File: config.mk
export PLATFORM = ihp-sg13g2
export DESIGN_NAME = ulpi_phy_emu_flat
export DESIGN_NICKNAME = d
export VERILOG_FILES = /design/src/rtl/ulpi_pkg.sv /design/src/rtl/ulpi_phy_emu_if.sv /design/src/rtl/ulpi_phy_regfile.sv /design/src/rtl/ulpi_phy_emu.sv /design/src/flat_wrapper.sv
export SDC_FILE = /design/constraint.sdc
export NUM_CORES = 1
export LEC_CHECK = 0
export BUFFER_PORTS_ARGS = -buffer_cell sg13g2_buf_2
export CAP_MARGIN = 20
export CORE_MARGIN = 17
export CORE_UTILIZATION = 44
export CTS_CLUSTER_SIZE = 7
export DETAILED_ROUTE_END_ITERATION = 8
export PLACE_DENSITY = 0.69
export SYNTH_ARGS = -nofsm -noshare
export SYNTH_HDL_FRONTEND = slang
export SYNTH_SLANG_ARGS = --single-unit
export TNS_END_PERCENT = 50
File: constraint.sdc
create_clock -name clk -period 2.75 [get_ports clk]
set_input_delay 0.4125 -clock clk [delete_from_list [all_inputs] [get_ports clk]]
set_output_delay 0.4125 -clock clk [all_outputs]
set_load 0.005 [all_outputs]
File: src/rtl/ulpi_pkg.sv
// Shared ULPI PHY-emulator definitions: TX command codes, RXCMD layout and FSM states.
package ulpi_pkg;

    typedef enum logic [1:0] {
        CMD_NOOP = 2'b00,
        CMD_TX   = 2'b01,
        CMD_REGW = 2'b10,
        CMD_REGR = 2'b11
    } ulpi_cmd_e;

    localparam int RXCMD_LS_LSB   = 0;
    localparam int RXCMD_VBUS_LSB = 2;
    localparam int RXCMD_EVT_LSB  = 4;

    localparam logic [1:0] VBUS_VALID   = 2'b11;
    localparam logic [1:0] RXEVT_NONE   = 2'b00;
    localparam logic [1:0] RXEVT_ACTIVE = 2'b01;

    typedef enum logic [3:0] {
        RST_HOLD,
        IDLE,
        TX,
        TX_FLUSH,
        REGW_DATA,
        REGW_STP,
        REGR_TURN,
        REGR_DATA,
        RX_START,
        RX_DATA,
        RX_EOP,
        CMD_TURN,
        CMD_SEND
    } phy_state_e;

    function automatic logic [7:0] rxcmd(input logic [1:0] evt, input logic [1:0] ls);
        logic [7:0] r;
        r = 8'h00;
        r[RXCMD_EVT_LSB  +: 2] = evt;
        r[RXCMD_VBUS_LSB +: 2] = VBUS_VALID;
        r[RXCMD_LS_LSB   +: 2] = ls;
        return r;
    endfunction

endpackage

File: src/rtl/ulpi_phy_emu_if.sv
// ULPI bus plus USB-side TX/RX AXI-Stream bundle; master = PHY emulator, slave = link/USB side.
interface ulpi_phy_emu_if;

    logic       ulpi_dir;
    logic       ulpi_nxt;
    logic       ulpi_stp;
    logic [7:0] ulpi_data_i;
    logic [7:0] ulpi_data_o;
    logic [1:0] linestate;

    logic [7:0] usb_tx_tdata;
    logic       usb_tx_tlast;
    logic       usb_tx_tvalid;
    logic       usb_tx_tready;

    logic [7:0] usb_rx_tdata;
    logic       usb_rx_tlast;
    logic       usb_rx_tvalid;
    logic       usb_rx_tready;

    modport master (
        output ulpi_dir, ulpi_nxt, ulpi_data_o,
        output usb_tx_tdata, usb_tx_tlast, usb_tx_tvalid, usb_rx_tready,
        input  ulpi_stp, ulpi_data_i, linestate,
        input  usb_tx_tready, usb_rx_tdata, usb_rx_tlast, usb_rx_tvalid
    );

    modport slave (
        input  ulpi_dir, ulpi_nxt, ulpi_data_o,
        input  usb_tx_tdata, usb_tx_tlast, usb_tx_tvalid, usb_rx_tready,
        output ulpi_stp, ulpi_data_i, linestate,
        output usb_tx_tready, usb_rx_tdata, usb_rx_tlast, usb_rx_tvalid
    );

endinterface

File: src/rtl/ulpi_phy_regfile.sv
// ULPI register file: one synchronous write port, one async read port; out-of-range reads 00h.
module ulpi_phy_regfile #(
    parameter int DEPTH = 16
) (
    input  logic       clk,
    input  logic       rst,
    input  logic       we,
    input  logic [5:0] waddr,
    input  logic [7:0] wdata,
    input  logic [5:0] raddr,
    output logic [7:0] rdata
);

    localparam int AW = $clog2(DEPTH);

    logic [DEPTH-1:0][7:0] mem;

    always_ff @(posedge clk or posedge rst) begin
        if (rst)
            mem <= '0;
        else if (we && int'(waddr) < DEPTH)
            mem[waddr[AW-1:0]] <= wdata;
    end

    assign rdata = (int'(raddr) < DEPTH) ? mem[raddr[AW-1:0]] : 8'h00;

endmodule

File: src/rtl/ulpi_phy_emu.sv
// PHY-side ULPI responder. Define ULPI_PHY_EMU_REGS_EN to back RegWrite/RegRead with real storage;
// otherwise the register handshakes still run with identical timing and reads return 00h.
module ulpi_phy_emu
    import ulpi_pkg::*;
#(
    parameter int REG_DEPTH = 16
) (
    input logic              clk,
    input logic              rst,
    ulpi_phy_emu_if.master   bus
);

    phy_state_e state, state_nx;

    logic [7:0] hold_q, out_data_q;
    logic       out_last_q, out_valid_q;
    logic       dir_q, drop_q;
    logic [1:0] last_ls_q;

    logic       dir, nxt;
    logic [7:0] data_o, reg_rdata;
    logic       room, push, push_last, pid_ld, hold_ld;
    logic       addr_ld, wdata_ld, reg_we, ls_upd, drop_set, rx_take;

    // Output register may take a new byte if empty or draining this cycle.
    assign room = ~out_valid_q | bus.usb_tx_tready;

    always_comb begin
        state_nx  = state;
        dir       = 1'b0;
        nxt       = 1'b0;
        data_o    = 8'h00;
        push      = 1'b0;
        push_last = 1'b0;
        pid_ld    = 1'b0;
        hold_ld   = 1'b0;
        addr_ld   = 1'b0;
        wdata_ld  = 1'b0;
        reg_we    = 1'b0;
        ls_upd    = 1'b0;
        drop_set  = 1'b0;
        rx_take   = 1'b0;
        case (state)
            RST_HOLD: begin
                dir      = 1'b1;
                state_nx = IDLE;
            end
            IDLE: begin
                // dir_q high marks the turnaround cycle after dir fell
                if (!dir_q) begin
                    case (ulpi_cmd_e'(bus.ulpi_data_i[7:6]))
                        CMD_TX: begin
                            nxt = 1'b1; pid_ld = 1'b1; state_nx = TX;
                        end
                        CMD_REGW: begin
                            nxt = 1'b1; addr_ld = 1'b1; state_nx = REGW_DATA;
                        end
                        CMD_REGR: begin
                            nxt = 1'b1; addr_ld = 1'b1; state_nx = REGR_TURN;
                        end
                        default: begin
                            if (bus.usb_rx_tvalid && !drop_q)
                                state_nx = RX_START;
                            else if (bus.linestate != last_ls_q)
                                state_nx = CMD_TURN;
                        end
                    endcase
                end
            end
            TX: begin
                if (bus.ulpi_stp) begin
                    if (room) begin
                        push = 1'b1; push_last = 1'b1; state_nx = IDLE;
                    end else begin
                        state_nx = TX_FLUSH;
                    end
                end else if (room) begin
                    nxt = 1'b1; push = 1'b1; hold_ld = 1'b1;
                end
            end
            TX_FLUSH: begin
                if (room) begin
                    push = 1'b1; push_last = 1'b1; state_nx = IDLE;
                end
            end
            REGW_DATA: begin
                nxt = 1'b1; wdata_ld = 1'b1; state_nx = REGW_STP;
            end
            REGW_STP: begin
                if (bus.ulpi_stp) begin
                    reg_we = 1'b1; state_nx = IDLE;
                end
            end
            REGR_TURN: begin
                dir = 1'b1; state_nx = REGR_DATA;
            end
            REGR_DATA: begin
                dir = 1'b1; data_o = reg_rdata; state_nx = IDLE;
            end
            RX_START: begin
                dir = 1'b1; nxt = 1'b1; state_nx = RX_DATA;
            end
            RX_DATA: begin
                dir = 1'b1;
                if (bus.ulpi_stp) begin
                    data_o = rxcmd(RXEVT_ACTIVE, bus.linestate); ls_upd = 1'b1;
                    drop_set = 1'b1; state_nx = IDLE;
                end else if (bus.usb_rx_tvalid) begin
                    nxt = 1'b1; data_o = bus.usb_rx_tdata; rx_take = 1'b1;
                    if (bus.usb_rx_tlast) state_nx = RX_EOP;
                end else begin
                    data_o = rxcmd(RXEVT_ACTIVE, bus.linestate); ls_upd = 1'b1;
                end
            end
            RX_EOP: begin
                dir = 1'b1; data_o = rxcmd(RXEVT_NONE, bus.linestate); ls_upd = 1'b1;
                state_nx = IDLE;
            end
            CMD_TURN: begin
                dir = 1'b1; state_nx = CMD_SEND;
            end
            CMD_SEND: begin
                dir = 1'b1; data_o = rxcmd(RXEVT_NONE, bus.linestate); ls_upd = 1'b1;
                state_nx = IDLE;
            end
            default: state_nx = IDLE;
        endcase
    end

    always_ff @(posedge clk or posedge rst) begin
        if (rst) begin
            state       <= RST_HOLD;
            dir_q       <= 1'b1;
            hold_q      <= 8'h00;
            out_data_q  <= 8'h00;
            out_last_q  <= 1'b0;
            out_valid_q <= 1'b0;
            last_ls_q   <= 2'b00;
            drop_q      <= 1'b0;
        end else begin
            state <= state_nx;
            dir_q <= dir;
            if (pid_ld)
                hold_q <= {~bus.ulpi_data_i[3:0], bus.ulpi_data_i[3:0]};
            else if (hold_ld)
                hold_q <= bus.ulpi_data_i;
            if (push) begin
                out_data_q  <= hold_q;
                out_last_q  <= push_last;
                out_valid_q <= 1'b1;
            end else if (out_valid_q && bus.usb_tx_tready) begin
                out_valid_q <= 1'b0;
            end
            if (ls_upd)
                last_ls_q <= bus.linestate;
            if (drop_set)
                drop_q <= 1'b1;
            else if (drop_q && bus.usb_rx_tvalid && bus.usb_rx_tlast)
                drop_q <= 1'b0;
        end
    end

`ifdef ULPI_PHY_EMU_REGS_EN
    logic [5:0] addr_q;
    logic [7:0] wdata_q;

    always_ff @(posedge clk or posedge rst) begin
        if (rst) begin
            addr_q  <= 6'd0;
            wdata_q <= 8'h00;
        end else begin
            if (addr_ld)  addr_q  <= bus.ulpi_data_i[5:0];
            if (wdata_ld) wdata_q <= bus.ulpi_data_i;
        end
    end

    ulpi_phy_regfile #(.DEPTH(REG_DEPTH)) u_regs (
        .clk   (clk),
        .rst   (rst),
        .we    (reg_we),
        .waddr (addr_q),
        .wdata (wdata_q),
        .raddr (addr_q),
        .rdata (reg_rdata)
    );
`else
    logic regs_unused;
    assign regs_unused = ^{addr_ld, wdata_ld, reg_we, REG_DEPTH[0]};
    assign reg_rdata   = 8'h00;
`endif

    assign bus.ulpi_dir      = dir;
    assign bus.ulpi_nxt      = nxt;
    assign bus.ulpi_data_o   = data_o;
    assign bus.usb_tx_tdata  = out_data_q;
    assign bus.usb_tx_tlast  = out_last_q;
    assign bus.usb_tx_tvalid = out_valid_q;
    assign bus.usb_rx_tready = rx_take | drop_q;

endmodule

File: src/flat_wrapper.sv
// flat-port wrapper written by rule: the top's interface ports become plain ports
module ulpi_phy_emu_flat import ulpi_pkg::*;
#(
    parameter int REG_DEPTH = 16
)
  (clk, rst, bus_ulpi_dir, bus_ulpi_nxt, bus_ulpi_data_o, bus_usb_tx_tdata, bus_usb_tx_tlast, bus_usb_tx_tvalid, bus_usb_rx_tready, bus_ulpi_stp, bus_ulpi_data_i, bus_linestate, bus_usb_tx_tready, bus_usb_rx_tdata, bus_usb_rx_tlast, bus_usb_rx_tvalid);
  ulpi_phy_emu_if bus_i ();
  input logic clk;
  input logic rst;
  output wire logic [$bits(bus_i.ulpi_dir)-1:0] bus_ulpi_dir;
  output wire logic [$bits(bus_i.ulpi_nxt)-1:0] bus_ulpi_nxt;
  output wire logic [$bits(bus_i.ulpi_data_o)-1:0] bus_ulpi_data_o;
  output wire logic [$bits(bus_i.usb_tx_tdata)-1:0] bus_usb_tx_tdata;
  output wire logic [$bits(bus_i.usb_tx_tlast)-1:0] bus_usb_tx_tlast;
  output wire logic [$bits(bus_i.usb_tx_tvalid)-1:0] bus_usb_tx_tvalid;
  output wire logic [$bits(bus_i.usb_rx_tready)-1:0] bus_usb_rx_tready;
  input wire logic [$bits(bus_i.ulpi_stp)-1:0] bus_ulpi_stp;
  input wire logic [$bits(bus_i.ulpi_data_i)-1:0] bus_ulpi_data_i;
  input wire logic [$bits(bus_i.linestate)-1:0] bus_linestate;
  input wire logic [$bits(bus_i.usb_tx_tready)-1:0] bus_usb_tx_tready;
  input wire logic [$bits(bus_i.usb_rx_tdata)-1:0] bus_usb_rx_tdata;
  input wire logic [$bits(bus_i.usb_rx_tlast)-1:0] bus_usb_rx_tlast;
  input wire logic [$bits(bus_i.usb_rx_tvalid)-1:0] bus_usb_rx_tvalid;
  assign bus_ulpi_dir = bus_i.ulpi_dir;
  assign bus_ulpi_nxt = bus_i.ulpi_nxt;
  assign bus_ulpi_data_o = bus_i.ulpi_data_o;
  assign bus_usb_tx_tdata = bus_i.usb_tx_tdata;
  assign bus_usb_tx_tlast = bus_i.usb_tx_tlast;
  assign bus_usb_tx_tvalid = bus_i.usb_tx_tvalid;
  assign bus_usb_rx_tready = bus_i.usb_rx_tready;
  assign bus_i.ulpi_stp = bus_ulpi_stp;
  assign bus_i.ulpi_data_i = bus_ulpi_data_i;
  assign bus_i.linestate = bus_linestate;
  assign bus_i.usb_tx_tready = bus_usb_tx_tready;
  assign bus_i.usb_rx_tdata = bus_usb_rx_tdata;
  assign bus_i.usb_rx_tlast = bus_usb_rx_tlast;
  assign bus_i.usb_rx_tvalid = bus_usb_rx_tvalid;
  ulpi_phy_emu #(.REG_DEPTH(REG_DEPTH)) u_core (.clk(clk), .rst(rst), .bus(bus_i));
endmodule
==> flow_metrics.py, run 1 <==
metrics = {
    "critical_path": {
        "crit_type": "reg2out",
        "start_kind": "register",
        "critPathBufInv": 3,
        "crit_top_cell": "buf_1",
        "cp_cell_sequence": "buf_1 -> buf_1 -> nor3_1 -> a21o_1 -> buf_2",
        "cp-end-kind": "primary output",
        "crit_arrival_ns": 1.28,
        "worstPathRequired_ns": 2.34,
        "crit_family": "buffers and inverters",
        "cp_max_fo": 7,
        "slowest_stage": "nor3_1",
        "cpPeakStageDelay_ns": 0.31,
    },
    "detailed_routing": {
        "vias": 1251,
        "ant_nets": 0,
        "drt_iter0_drc": 68,
        "viasPerCell": 5.99,
        "drt-total-wl_mm": 5.10,
        "wl_per_cell_microns": 24.4,
        "dr.pass1.iters": 4,
        "drc": 0,
    },
    "logic_synthesis": {
        "synthDistinctLibCells": 29,
        "yosys_most_used_dff": "dfrbpq_1",
        "synth_seq_cells": 26,
        "syn_area_per_cell_sq_um": 17.0,
        "synth_common_cells": "26 x dfrbpq_1, 20 x mux2_1, 13 x inv_1, 11 x nand2_1, 11 x o21ai_1",
        "yosys.area.top_type": "dfrbpq_1",
        "synthTopCellsByArea": "dfrbpq_1 48%, mux2_1 14%, o21ai_1 3.8%, a21oi_1 3.4%, nand2_1 3.0%",
        "synth-warning-count": 1,
        "synth_area_sq_mm": 0.00263,
        "synth_nets": 179,
        "yosysMostFrequentCell": "dfrbpq_1",
        "netlist_instances": 155,
        "seq_area_frac_synth_pct": 48.4,
        "synth_top_area_share_pct": 48.4,
    },
    "global_routing": {
        "metal3_usage_pct": 10.3,
        "grt_max_degree": 9,
        "grt_use_total_pct": 6.16,
        "top_usage_layer": "Metal2",
        "use_metal4_pct": 0,
        "grt_use_metal2_pct": 14.8,
        "grt_pass1_wl_mm": 8.48,
        "grt_overflow": 0,
        "first_global_vias": 1348,
        "antenna_found_initial": 0,
    },
    "pwr": {
        "leakage_nw": 168,
        "pwr-share-clk_pct": 10.3,
        "vdd_drop_max_v": 0.00270,
        "internal-power_mw": 1.08,
        "power.switching_uw": 377,
        "power_frac_seq_pct": 55.4,
        "p_comb_share_pct": 34.3,
        "power_density_mw_per_mm2": 466,
        "switching_share_pct": 25.9,
    },
    "timing": {
        "setup_viol": 0,
        "drv_fanout": 0,
        "fmax_ghz": 0.591,
        "fin_crit_ns": 1.69,
        "hold_ws_ns": 0.291,
        "worst_pin_slew_ns": 0.380,
        "clock_skew_ns": 0.00594,
        "final_max_slew_viol_count": 0,
        "finalCritPeriodShare_pct": 61.5,
        "finalHoldViolCount": 0,
        "fin_tns_setup_ns": 0,
        "maxSlewHeadroom_pct": 84.9,
        "rsz0062_at_grt": "no",
    },
    "clock_tree": {
        "htreeDepth": 2,
        "hold_buffers": 0,
        "root_buffer": "buf_4",
        "cts_setup_buffers": 0,
        "cts.sinks": 26,
        "cts_tree": "done",
        "clk_latency_ns": 0.20,
        "clkSlewWorstSetupHoldPaths_ns": 0.05,
        "cts_resized": 0,
        "clockBufferDepth": 2,
        "cts_buffers": 5,
    },
    "cells_and_area": {
        "area_growth_pct": 18.4,
        "diodes": 0,
        "drive_gt1_share_pct": 26.8,
        "nets": 233,
    },
    "floorplanning": {
        "die_h_microns": 111,
        "io_pins": 45,
        "tapCellCount": 0,
        "row_count": 19,
        "dieArea_sq_mm": 0.0124,
        "die_w_microns": 111,
        "initial_core_util_pct": 47.7,
        "core_sq_mm": 0.00552,
    },
    "place": {
        "place_congestion": 0.591,
        "place_hpwl_mm": 4.24,
        "portBuffers": 44,
    },
    "outcome": {
        "status": "complete, no violations",
    },
    "worst_hold_path": {
        "hp-class": "reg2reg",
    },
    "job": {
        "cap_violations": 0,
    },
}
[routing by layer]
layer	wire length (microns)	part of all wire [%]
Metal3	2510	49
Metal4	83	1.6
Metal2	2510	49
Metal5	0	0
[cell usage in the layout (no fill, tap or decap)]
cell,synthesis,layout
nand3_1,5,5
buf_2,2,44
a21o_1,3,3
buf_4,0,5
dfrbpq_1,26,26
and2_1,7,7
nor3_1,4,4
nor2_1,7,7
and3_2,1,1
nor2b_2,1,1
xnor2_1,1,1
nor2b_1,2,2
inv_4,1,1
buf_1,4,10
a21oi_2,1,1
xor2_1,1,1
nand2_1,11,11
inv_1,13,15
a22oi_1,6,6
o21ai_1,11,11
nor4_1,1,1
mux2_1,20,20
nor2_2,2,2
a221oi_1,2,2
or2_1,3,3
nand4_1,2,2
nand2b_1,6,6
nor4_2,1,1
a21oi_1,10,10
[tightest hold or removal path: cells and delay by family, from the launching register on]
family	cells	cell delay (ns)
AO/OA/AOI/OAI	1	0.04
buffers and inverters	1	0.03
flip-flops	1	0.18
[worst paths after layout]
| kind | from | depth (start not counted) | end | slack, ns |
|---|---|---|---|---|
| max | u_core.state[2]$_DFFE_PP0P_ | 5 | bus_ulpi_data_o[2] | 1.06 |
| min | u_core.bus.usb_tx_tlast$_DFFE_PP0P_ | 2 | u_core.bus.usb_tx_tlast$_DFFE_PP0P_ | 0.29 |
| max reg2reg | u_core.state[2]$_DFFE_PP0P_ | 7 | u_core.state[2]$_DFFE_PP0P_ | 1.34 |
| min reg2reg | u_core.bus.usb_tx_tlast$_DFFE_PP0P_ | 2 | u_core.bus.usb_tx_tlast$_DFFE_PP0P_ | 0.29 |
| max in group asynchronous | rst | 4 | u_core.bus.usb_tx_tvalid$_DFFE_PP0P_ | 1.68 |
| min in group asynchronous | rst | 2 | u_core.dir_q$_DFF_PP1_ | 0.53 |
[power by group through the flow]
| stage | sequential (mW) | clock [mW] | combinational, mW |
|---|---|---|---|
| 2_1_floorplan | 0.797 | 0 | 0.351 |
| 3_3_place_gp | 0.811 | 0 | 0.486 |
| 3_5_place_dp | 0.815 | 0 | 0.497 |
| 4_1_cts | 0.809 | 0.156 | 0.499 |
| 5_1_grt | 0.823 | 0.169 | 0.553 |
| 6_report | 0.805 | 0.150 | 0.498 |
[layout make-up]
type	count	area [sq um]
Inverter	14	81.6
Clock inverter	2	10.9
Clock buffer	5	72.6
Sequential cell	26	1270
Fill cell	303	2400
Timing Repair Buffer	54	472
Multi-Input combinational cell	108	1210
[sequential cells by signal, summed over array words and instances, names as in the netlist]
| name | cells |
|---|---|
| u_core.state | 4 |
| u_core.bus.usb_tx_tdata | 8 |
| u_core.hold_q | 8 |
| u_core.drop_q | 1 |
| u_core.bus.usb_tx_tlast | 1 |
| u_core.dir_q | 1 |
| u_core.last_ls_q | 2 |
| u_core.bus.usb_tx_tvalid | 1 |
[logic make-up after synthesis]
group | share of synthesized area (%)
flops | 48.4
xor+xnor | 1.10
compound gates | 12.8
buf+inv | 5.79
simple gates | 18.1
mux | 13.8
[stage by stage]
stage / area [sq um] / util (%) / power [mW] / setup slack [ns] / std cells
finish: 3120 / 56.5 / 1.45 / 1.06 / 209
floorplan: 2630 / - / 1.15 / 1.46 / 155
global route: 3120 / 56.5 / 1.54 / 0.922 / 209
global placement: 3030 / 55.0 / 1.30 / 1.13 / 202
CTS: 3120 / 56.5 / 1.46 / 1.04 / 209
detailed placement: 3030 / 55.0 / 1.31 / 1.10 / 202
No activity file was read; power rests on OpenSTA's default activity.
==> run 2, diff against run 1 <==
ABC_AREA = 1   (was not set)
PLACE_DENSITY = 0.72   (was 0.69)
clock period = 1.39 ns   (was 2.75 ns; I/O delays follow)
==> run 2 against run 1 <==
  * Non-clock buffer count up 19
  * First-iteration DRC count up 29%
  * Clock skew down 0.00086 ns
  * Clock power up 94%
  * Design area up 7.7%
  * Total power up 100%
  * Sequential share of layout area down 2.8 points
  * Register-to-register slack worse by 1.1 ns
  * Core utilization up 0.97 points
  * Worst hold slack worse by 0.10 ns
  * Sequential power up 100%
  * Critical path type unchanged
  * Largest cell class unchanged
==> flow_metrics.py, run 2 <==
metrics = {
    "cells_and_area": {
        "drive_gt1_share_pct": 29.0,
        "fin_cells": 269,
        "final_common_cell": "buf_2",
        "area_growth_pct": 26.4,
        "diodes": 0,
        "nets": 293,
        "final_cell_mix": "49 x buf_2, 40 x nand2_1, 26 x inv_1",
        "fillers": 346,
    },
    "timing": {
        "finalHoldViolCount": 0,
        "fin_tns_setup_ns": 0,
        "fmax_ghz": 0.767,
        "fin_crit_ns": 1.30,
        "maxSlewHeadroom_pct": 86.9,
        "setup_viol": 0,
        "drv_fanout": 0,
        "worst_pin_slew_ns": 0.330,
        "final_max_slew_viol_count": 0,
        "setup_ws_ns": 0.0861,
        "clock_skew_ns": 0.00507,
        "finalCritPeriodShare_pct": 93.8,
    },
    "critical_path": {
        "start_kind": "register",
        "crit_type": "reg2out",
        "cp_cell_sequence": "inv_2 -> nand2_2 -> nor2_2 -> nand2b_1 -> o21ai_1 -> buf_2 -> nand2_1 -> o21ai_1 -> buf_2",
        "cpPeakStageDelay_ns": 0.22,
        "worstPathRequired_ns": 1.18,
        "cp_max_fo": 6,
        "crit_arrival_ns": 1.10,
        "cp-end-kind": "primary output",
        "crit_family": "simple AND/OR/NAND/NOR gates",
        "critPathBufInv": 3,
        "crit_start": "u_core.state[1]$_DFFE_PP0P_",
        "slowest_stage": "dfrbpq_2",
        "r2r_start": "u_core.state[2]$_DFFE_PP0P_",
    },
    "detailed_routing": {
        "vias": 1403,
        "drt-total-wl_mm": 5.34,
        "drt_iter0_drc": 88,
        "wl_per_cell_microns": 19.8,
        "drc": 0,
        "dr.pass1.iters": 4,
        "ant_nets": 0,
        "viasPerCell": 5.22,
    },
    "place": {
        "post-place-ws_ns": 0.0822,
        "dpl.cell_count": 246,
        "place_congestion": 0.602,
        "place_hpwl_mm": 4.18,
        "portBuffers": 44,
    },
    "floorplanning": {
        "row_count": 20,
        "dieArea_sq_mm": 0.0125,
        "io_pins": 45,
        "tapCellCount": 0,
        "core_sq_mm": 0.00584,
        "die_w_microns": 112,
        "die_h_microns": 112,
        "initial_core_util_pct": 45.5,
    },
    "logic_synthesis": {
        "synth-warning-count": 1,
        "synth_top_area_share_pct": 48.0,
        "syn_area_per_cell_sq_um": 13.8,
        "synth_nets": 216,
        "yosys.area.top_type": "dfrbpq_1",
        "netlist_instances": 192,
        "synthTopCellsByArea": "dfrbpq_1 48%, nand2_1 11%, nand3_1 6.8%, o21ai_1 5.8%, inv_1 5.5%",
        "synth_common_cells": "42 x nand2_1, 27 x inv_1, 26 x dfrbpq_1, 20 x nand3_1, 19 x nor2_1",
        "synth_area_sq_mm": 0.00266,
        "yosysMostFrequentCell": "nand2_1",
        "synth_seq_cells": 26,
        "seq_area_frac_synth_pct": 48.0,
        "synthDistinctLibCells": 22,
        "yosys_most_used_dff": "dfrbpq_1",
    },
    "global_routing": {
        "first_global_vias": 1471,
        "grt_overflow": 0,
        "grt_use_total_pct": 6.25,
        "grt_pass1_wl_mm": 8.52,
        "grt_max_degree": 9,
        "antenna_found_initial": 0,
    },
    "pwr": {
        "leakage_nw": 170,
        "vdd_drop_max_v": 0.0108,
        "power_density_mw_per_mm2": 875,
    },
    "clock_tree": {
        "clkSlewWorstSetupHoldPaths_ns": 0.05,
        "cts.sinks": 26,
        "cts_tree": "done",
        "htreeDepth": 2,
        "clockBufferDepth": 2,
        "cts_buffers": 5,
        "clk_latency_ns": 0.19,
        "root_buffer": "buf_4",
    },
    "job": {
        "cap_violations": 0,
    },
    "worst_hold_path": {
        "hp-start": "bus_ulpi_data_i[3]",
        "hp-class": "in2reg",
    },
    "outcome": {
        "status": "complete, no violations",
    },
}
[run 2: changes by cell type after synthesis, moves of 6 or more]
| cell | previous run | this run |
|---|---|---|
| nand3_1 | 5 | 20 |
| nand2_2 | 0 | 7 |
| a21oi_1 | 10 | 3 |
| o21ai_1 | 11 | 17 |
| and2_1 | 7 | 1 |
| nor2_1 | 7 | 19 |
| inv_1 | 13 | 27 |
| nand2_1 | 11 | 42 |
| mux2_1 | 20 | 3 |
[run 2: path summary, 6_finish.rpt]
check                      cells after the start                                     end  slack, ns
max                                            9                      bus_ulpi_data_o[0]       0.09
min                                            3            u_core.hold_q[3]$_DFFE_PP0P_       0.19
max reg2reg                                    9             u_core.state[3]$_DFFE_PP0P_       0.21
min reg2reg                                    2  u_core.bus.usb_tx_tdata[3]$_DFFE_PP0P_       0.29
max in group asynchronous                      3            u_core.hold_q[7]$_DFFE_PP0P_       0.72
min in group asynchronous                      2  u_core.bus.usb_tx_tdata[1]$_DFFE_PP0P_       0.38
[run 2: area by class of cell]
cell class	count	area [sq um]	area share (%)
clock buffer	5	72.6	2.16
clock inverter	2	10.9	0.324
inverter	29	171	5.08
multi-input combinational	134	1190	35.4
sequential	26	1280	38.1
timing repair buffer	73	635	18.9
[run 2: metal layers]
layer   global-route usage [%]  routed length [microns]
Metal2                    14.7                     2500
Metal3                    10.7                     2660
Metal4                       0                      184
Metal5                       0                        0
[run 2: power by group]
part	internal, mW	total [mW]	switching, mW
clock network	0.137	0.291	0.154
registers	1.50	1.62	0.114
logic	0.480	1.03	0.552
total	2.12	2.94	0.819
[run 2: logic make-up (layout without fill, tap and decap cells)]
logic type             Yosys count  after routing  share of synthesized area, %
AND/OR/NAND/NOR                105            105                          32.6
buffers and inverters           32            109                          7.65
flip-flops                      26             26                          48.0
AO/OA/AOI/OAI                   24             24                          8.67
multiplexers                     3              3                          2.05
XOR/XNOR                         2              2                          1.09
[run 2: worst register-to-register path, stage by stage (launching register included)]
cell and delay [ns]:
dfrbpq_1 0.20, buf_2 0.12, nor2_2 0.05, buf_1 0.11, nand3_1 0.06, nand3_1 0.10, nor2b_1 0.17, nand2_1 0.15
nand2_1 0.06, nand2_1 0.05
[run 2: timing repair]
action                     in CTS  in global routing
setup endpoints to repair       9                  9
pin swaps                       2                  4
hold buffers                    0                  0
setup buffers                   8                  8
resized for setup               2                  9
[run 2: per-stage QoR]
step / power (mW) / hold WS (ns) / util, % / instance area (sq um)
detailed placement: 2.60 / 0.281 / 53.6 / 3130
CTS: 2.92 / 0.185 / 56.1 / 3280
floorplan: 2.22 / 0.276 / - / 2660
global placement: 2.58 / 0.276 / 53.6 / 3130
finish: 2.94 / 0.190 / 57.5 / 3360
global route: 3.15 / 0.181 / 57.5 / 3360
==> run 3, diff against run 2 <==
CORE_UTILIZATION = 30   (was 44)
PLACE_DENSITY = not set   (was 0.72)
==> run 3 against run 2 <==
  * First-iteration DRC count fell by 72%
  * Worst setup slack improved by 0.0048 ns
  * Design area fell by 1.6%
  * Worst hold slack got worse by 0.0025 ns
  * Register-to-register slack got worse by 0.07 ns
  * Critical path depth did not move
  * Total power fell by 1.0%
  * Critical path type unchanged
==> flow_metrics.py, run 3 (synthesis gave the netlist of run 2 again) <==
metrics = {
    "critical_path": {
        "crit_type": "reg2out",
        "crit_start": "u_core.state[0]$_DFFE_PP0P_",
        "cp_max_fo": 5,
        "worst-r2r-cell-count": 8,
        "cp-end-kind": "primary output",
        "crit_end": "bus_ulpi_data_o[0]",
        "worstPathRequired_ns": 1.18,
        "worstReg2RegEnd": "u_core.state[2]$_DFFE_PP0P_",
        "crit_arrival_ns": 1.09,
        "rrSetupSlack_ns": 0.14,
        "start_kind": "register",
        "r2r_start": "u_core.state[2]$_DFFE_PP0P_",
    },
    "clock_tree": {
        "htreeDepth": 2,
        "clkSlewWorstSetupHoldPaths_ns": 0.05,
        "clockBufferDepth": 2,
        "cts_tree": "done",
        "root_buffer": "buf_4",
        "clk_latency_ns": 0.19,
        "cts.sinks": 26,
        "cts_buffers": 5,
    },
    "cells_and_area": {
        "diodes": 0,
        "regArea_sq_mm": 0.00128,
        "utilization_pct": 38.9,
        "drive_gt1_share_pct": 29.0,
        "nets": 286,
        "final_common_cell": "buf_2",
        "final_cell_mix": "45 x buf_2, 39 x nand2_1, 26 x inv_1",
        "fillers": 572,
        "multi_input_comb_area_sq_mm": 0.00119,
        "area_growth_pct": 24.5,
    },
    "timing": {
        "maxSlewHeadroom_pct": 91.1,
        "drv_fanout": 0,
        "worst_pin_slew_ns": 0.224,
        "setup_ws_ns": 0.0909,
        "hold_ws_ns": 0.187,
        "setup_viol": 0,
        "fmax_ghz": 0.770,
        "fin_crit_ns": 1.30,
        "clock_skew_ns": 0.00162,
        "finalHoldViolCount": 0,
        "final_max_slew_viol_count": 0,
        "finalCritPeriodShare_pct": 93.5,
    },
    "detailed_routing": {
        "ant_nets": 0,
        "drc": 0,
        "dr.pass1.iters": 4,
        "drt-total-wl_mm": 5.38,
        "drt_iter0_drc": 25,
        "vias": 1342,
        "viasPerCell": 5.12,
        "wl_per_cell_microns": 20.5,
    },
    "global_routing": {
        "first_global_vias": 1431,
        "grt_max_degree": 9,
        "antenna_found_initial": 0,
        "grt_overflow": 0,
        "grt_use_total_pct": 4.62,
        "grt_pass1_wl_mm": 8.36,
    },
    "pwr": {
        "power_density_mw_per_mm2": 880,
        "vdd_drop_max_v": 0.0166,
        "leakage_nw": 336,
    },
    "place": {
        "place_hpwl_mm": 4.34,
        "portBuffers": 44,
        "post-place-ws_ns": 0.111,
        "place_congestion": 0.560,
    },
    "floorplanning": {
        "core_sq_mm": 0.00849,
        "initial_core_util_pct": 31.3,
        "dieArea_sq_mm": 0.0164,
        "die_w_microns": 128,
        "die_h_microns": 128,
        "row_count": 24,
        "tapCellCount": 0,
        "io_pins": 45,
    },
    "job": {
        "cap_violations": 0,
    },
    "worst_hold_path": {
        "hp-class": "in2reg",
    },
    "outcome": {
        "status": "complete, no violations",
    },
}
[run 3: timing repair]
action                                  CTS  global route
resized for setup                         5             6
pin swaps                                 0             3
hold buffers                              0             0
endpoints found under the setup margin    9            10
setup buffers                             8             5
[run 3: worst min-delay path by stage]
stage	from	end	slack, ns	cells after the start
3_3_place_gp	u_core.bus.usb_tx_tdata[3]$_DFFE_PP0P_	u_core.bus.usb_tx_tdata[3]$_DFFE_PP0P_	0.28	2
4_1_cts	bus_ulpi_data_i[3]	u_core.hold_q[3]$_DFFE_PP0P_	0.18	3
6_report	bus_ulpi_data_i[0]	u_core.hold_q[0]$_DFFE_PP0P_	0.19	3
3_5_place_dp	u_core.bus.usb_tx_tdata[3]$_DFFE_PP0P_	u_core.bus.usb_tx_tdata[3]$_DFFE_PP0P_	0.28	2
2_1_floorplan	u_core.bus.usb_tx_tlast$_DFFE_PP0P_	u_core.bus.usb_tx_tlast$_DFFE_PP0P_	0.28	2
5_1_grt	bus_ulpi_data_i[3]	u_core.hold_q[3]$_DFFE_PP0P_	0.17	3
[run 3: worst max-delay path: stages (launching register included)]
cell and delay (ns):
dfrbpq_2 0.22, inv_4 0.04, nand2_1 0.07, nor2_1 0.07, a21oi_1 0.05, o21ai_1 0.10, buf_2 0.11, nand2_1 0.08
o21ai_1 0.05, buf_2 0.10
[run 3: through the flow]
| step | cell area (sq um) | std cells | setup TNS (ns) | power (mW) |
|---|---|---|---|---|
| after global placement | 3100 | 242 | 0 | 2.57 |
| after CTS | 3260 | 257 | 0 | 2.91 |
| after floorplan | 2660 | 192 | 0 | 2.22 |
| final | 3310 | 262 | 0 | 2.91 |
| after detailed placement | 3100 | 242 | 0 | 2.58 |
| after global routing | 3310 | 262 | -0.0138 | 3.12 |
[run 3: metal layers]
layer | share of wire (%) | routed length, microns | GRT usage [%] | vias up
Metal2 | 51 | 2770 | 11.0 | 562
Metal5 | 0.15 | 8 | 0 | -
Metal1 | - | - | - | 766
Metal4 | 0.87 | 47 | 0.0580 | 2
Metal3 | 47 | 2550 | 7.80 | 12
[run 3: layout make-up]
class	count	area share [%]
flip-flops and latches	26	38.7
clock buffers	5	2.20
multi-input cells	134	36.1
inverters	29	5.16
clock inverters	2	0.329
repair buffers	66	17.5
[run 3: power breakdown]
group / total, mW / switching [mW] / internal [mW]
Sequential: 1.63 / 0.122 / 1.50
Combinational: 0.988 / 0.528 / 0.460
Clock: 0.294 / 0.156 / 0.137
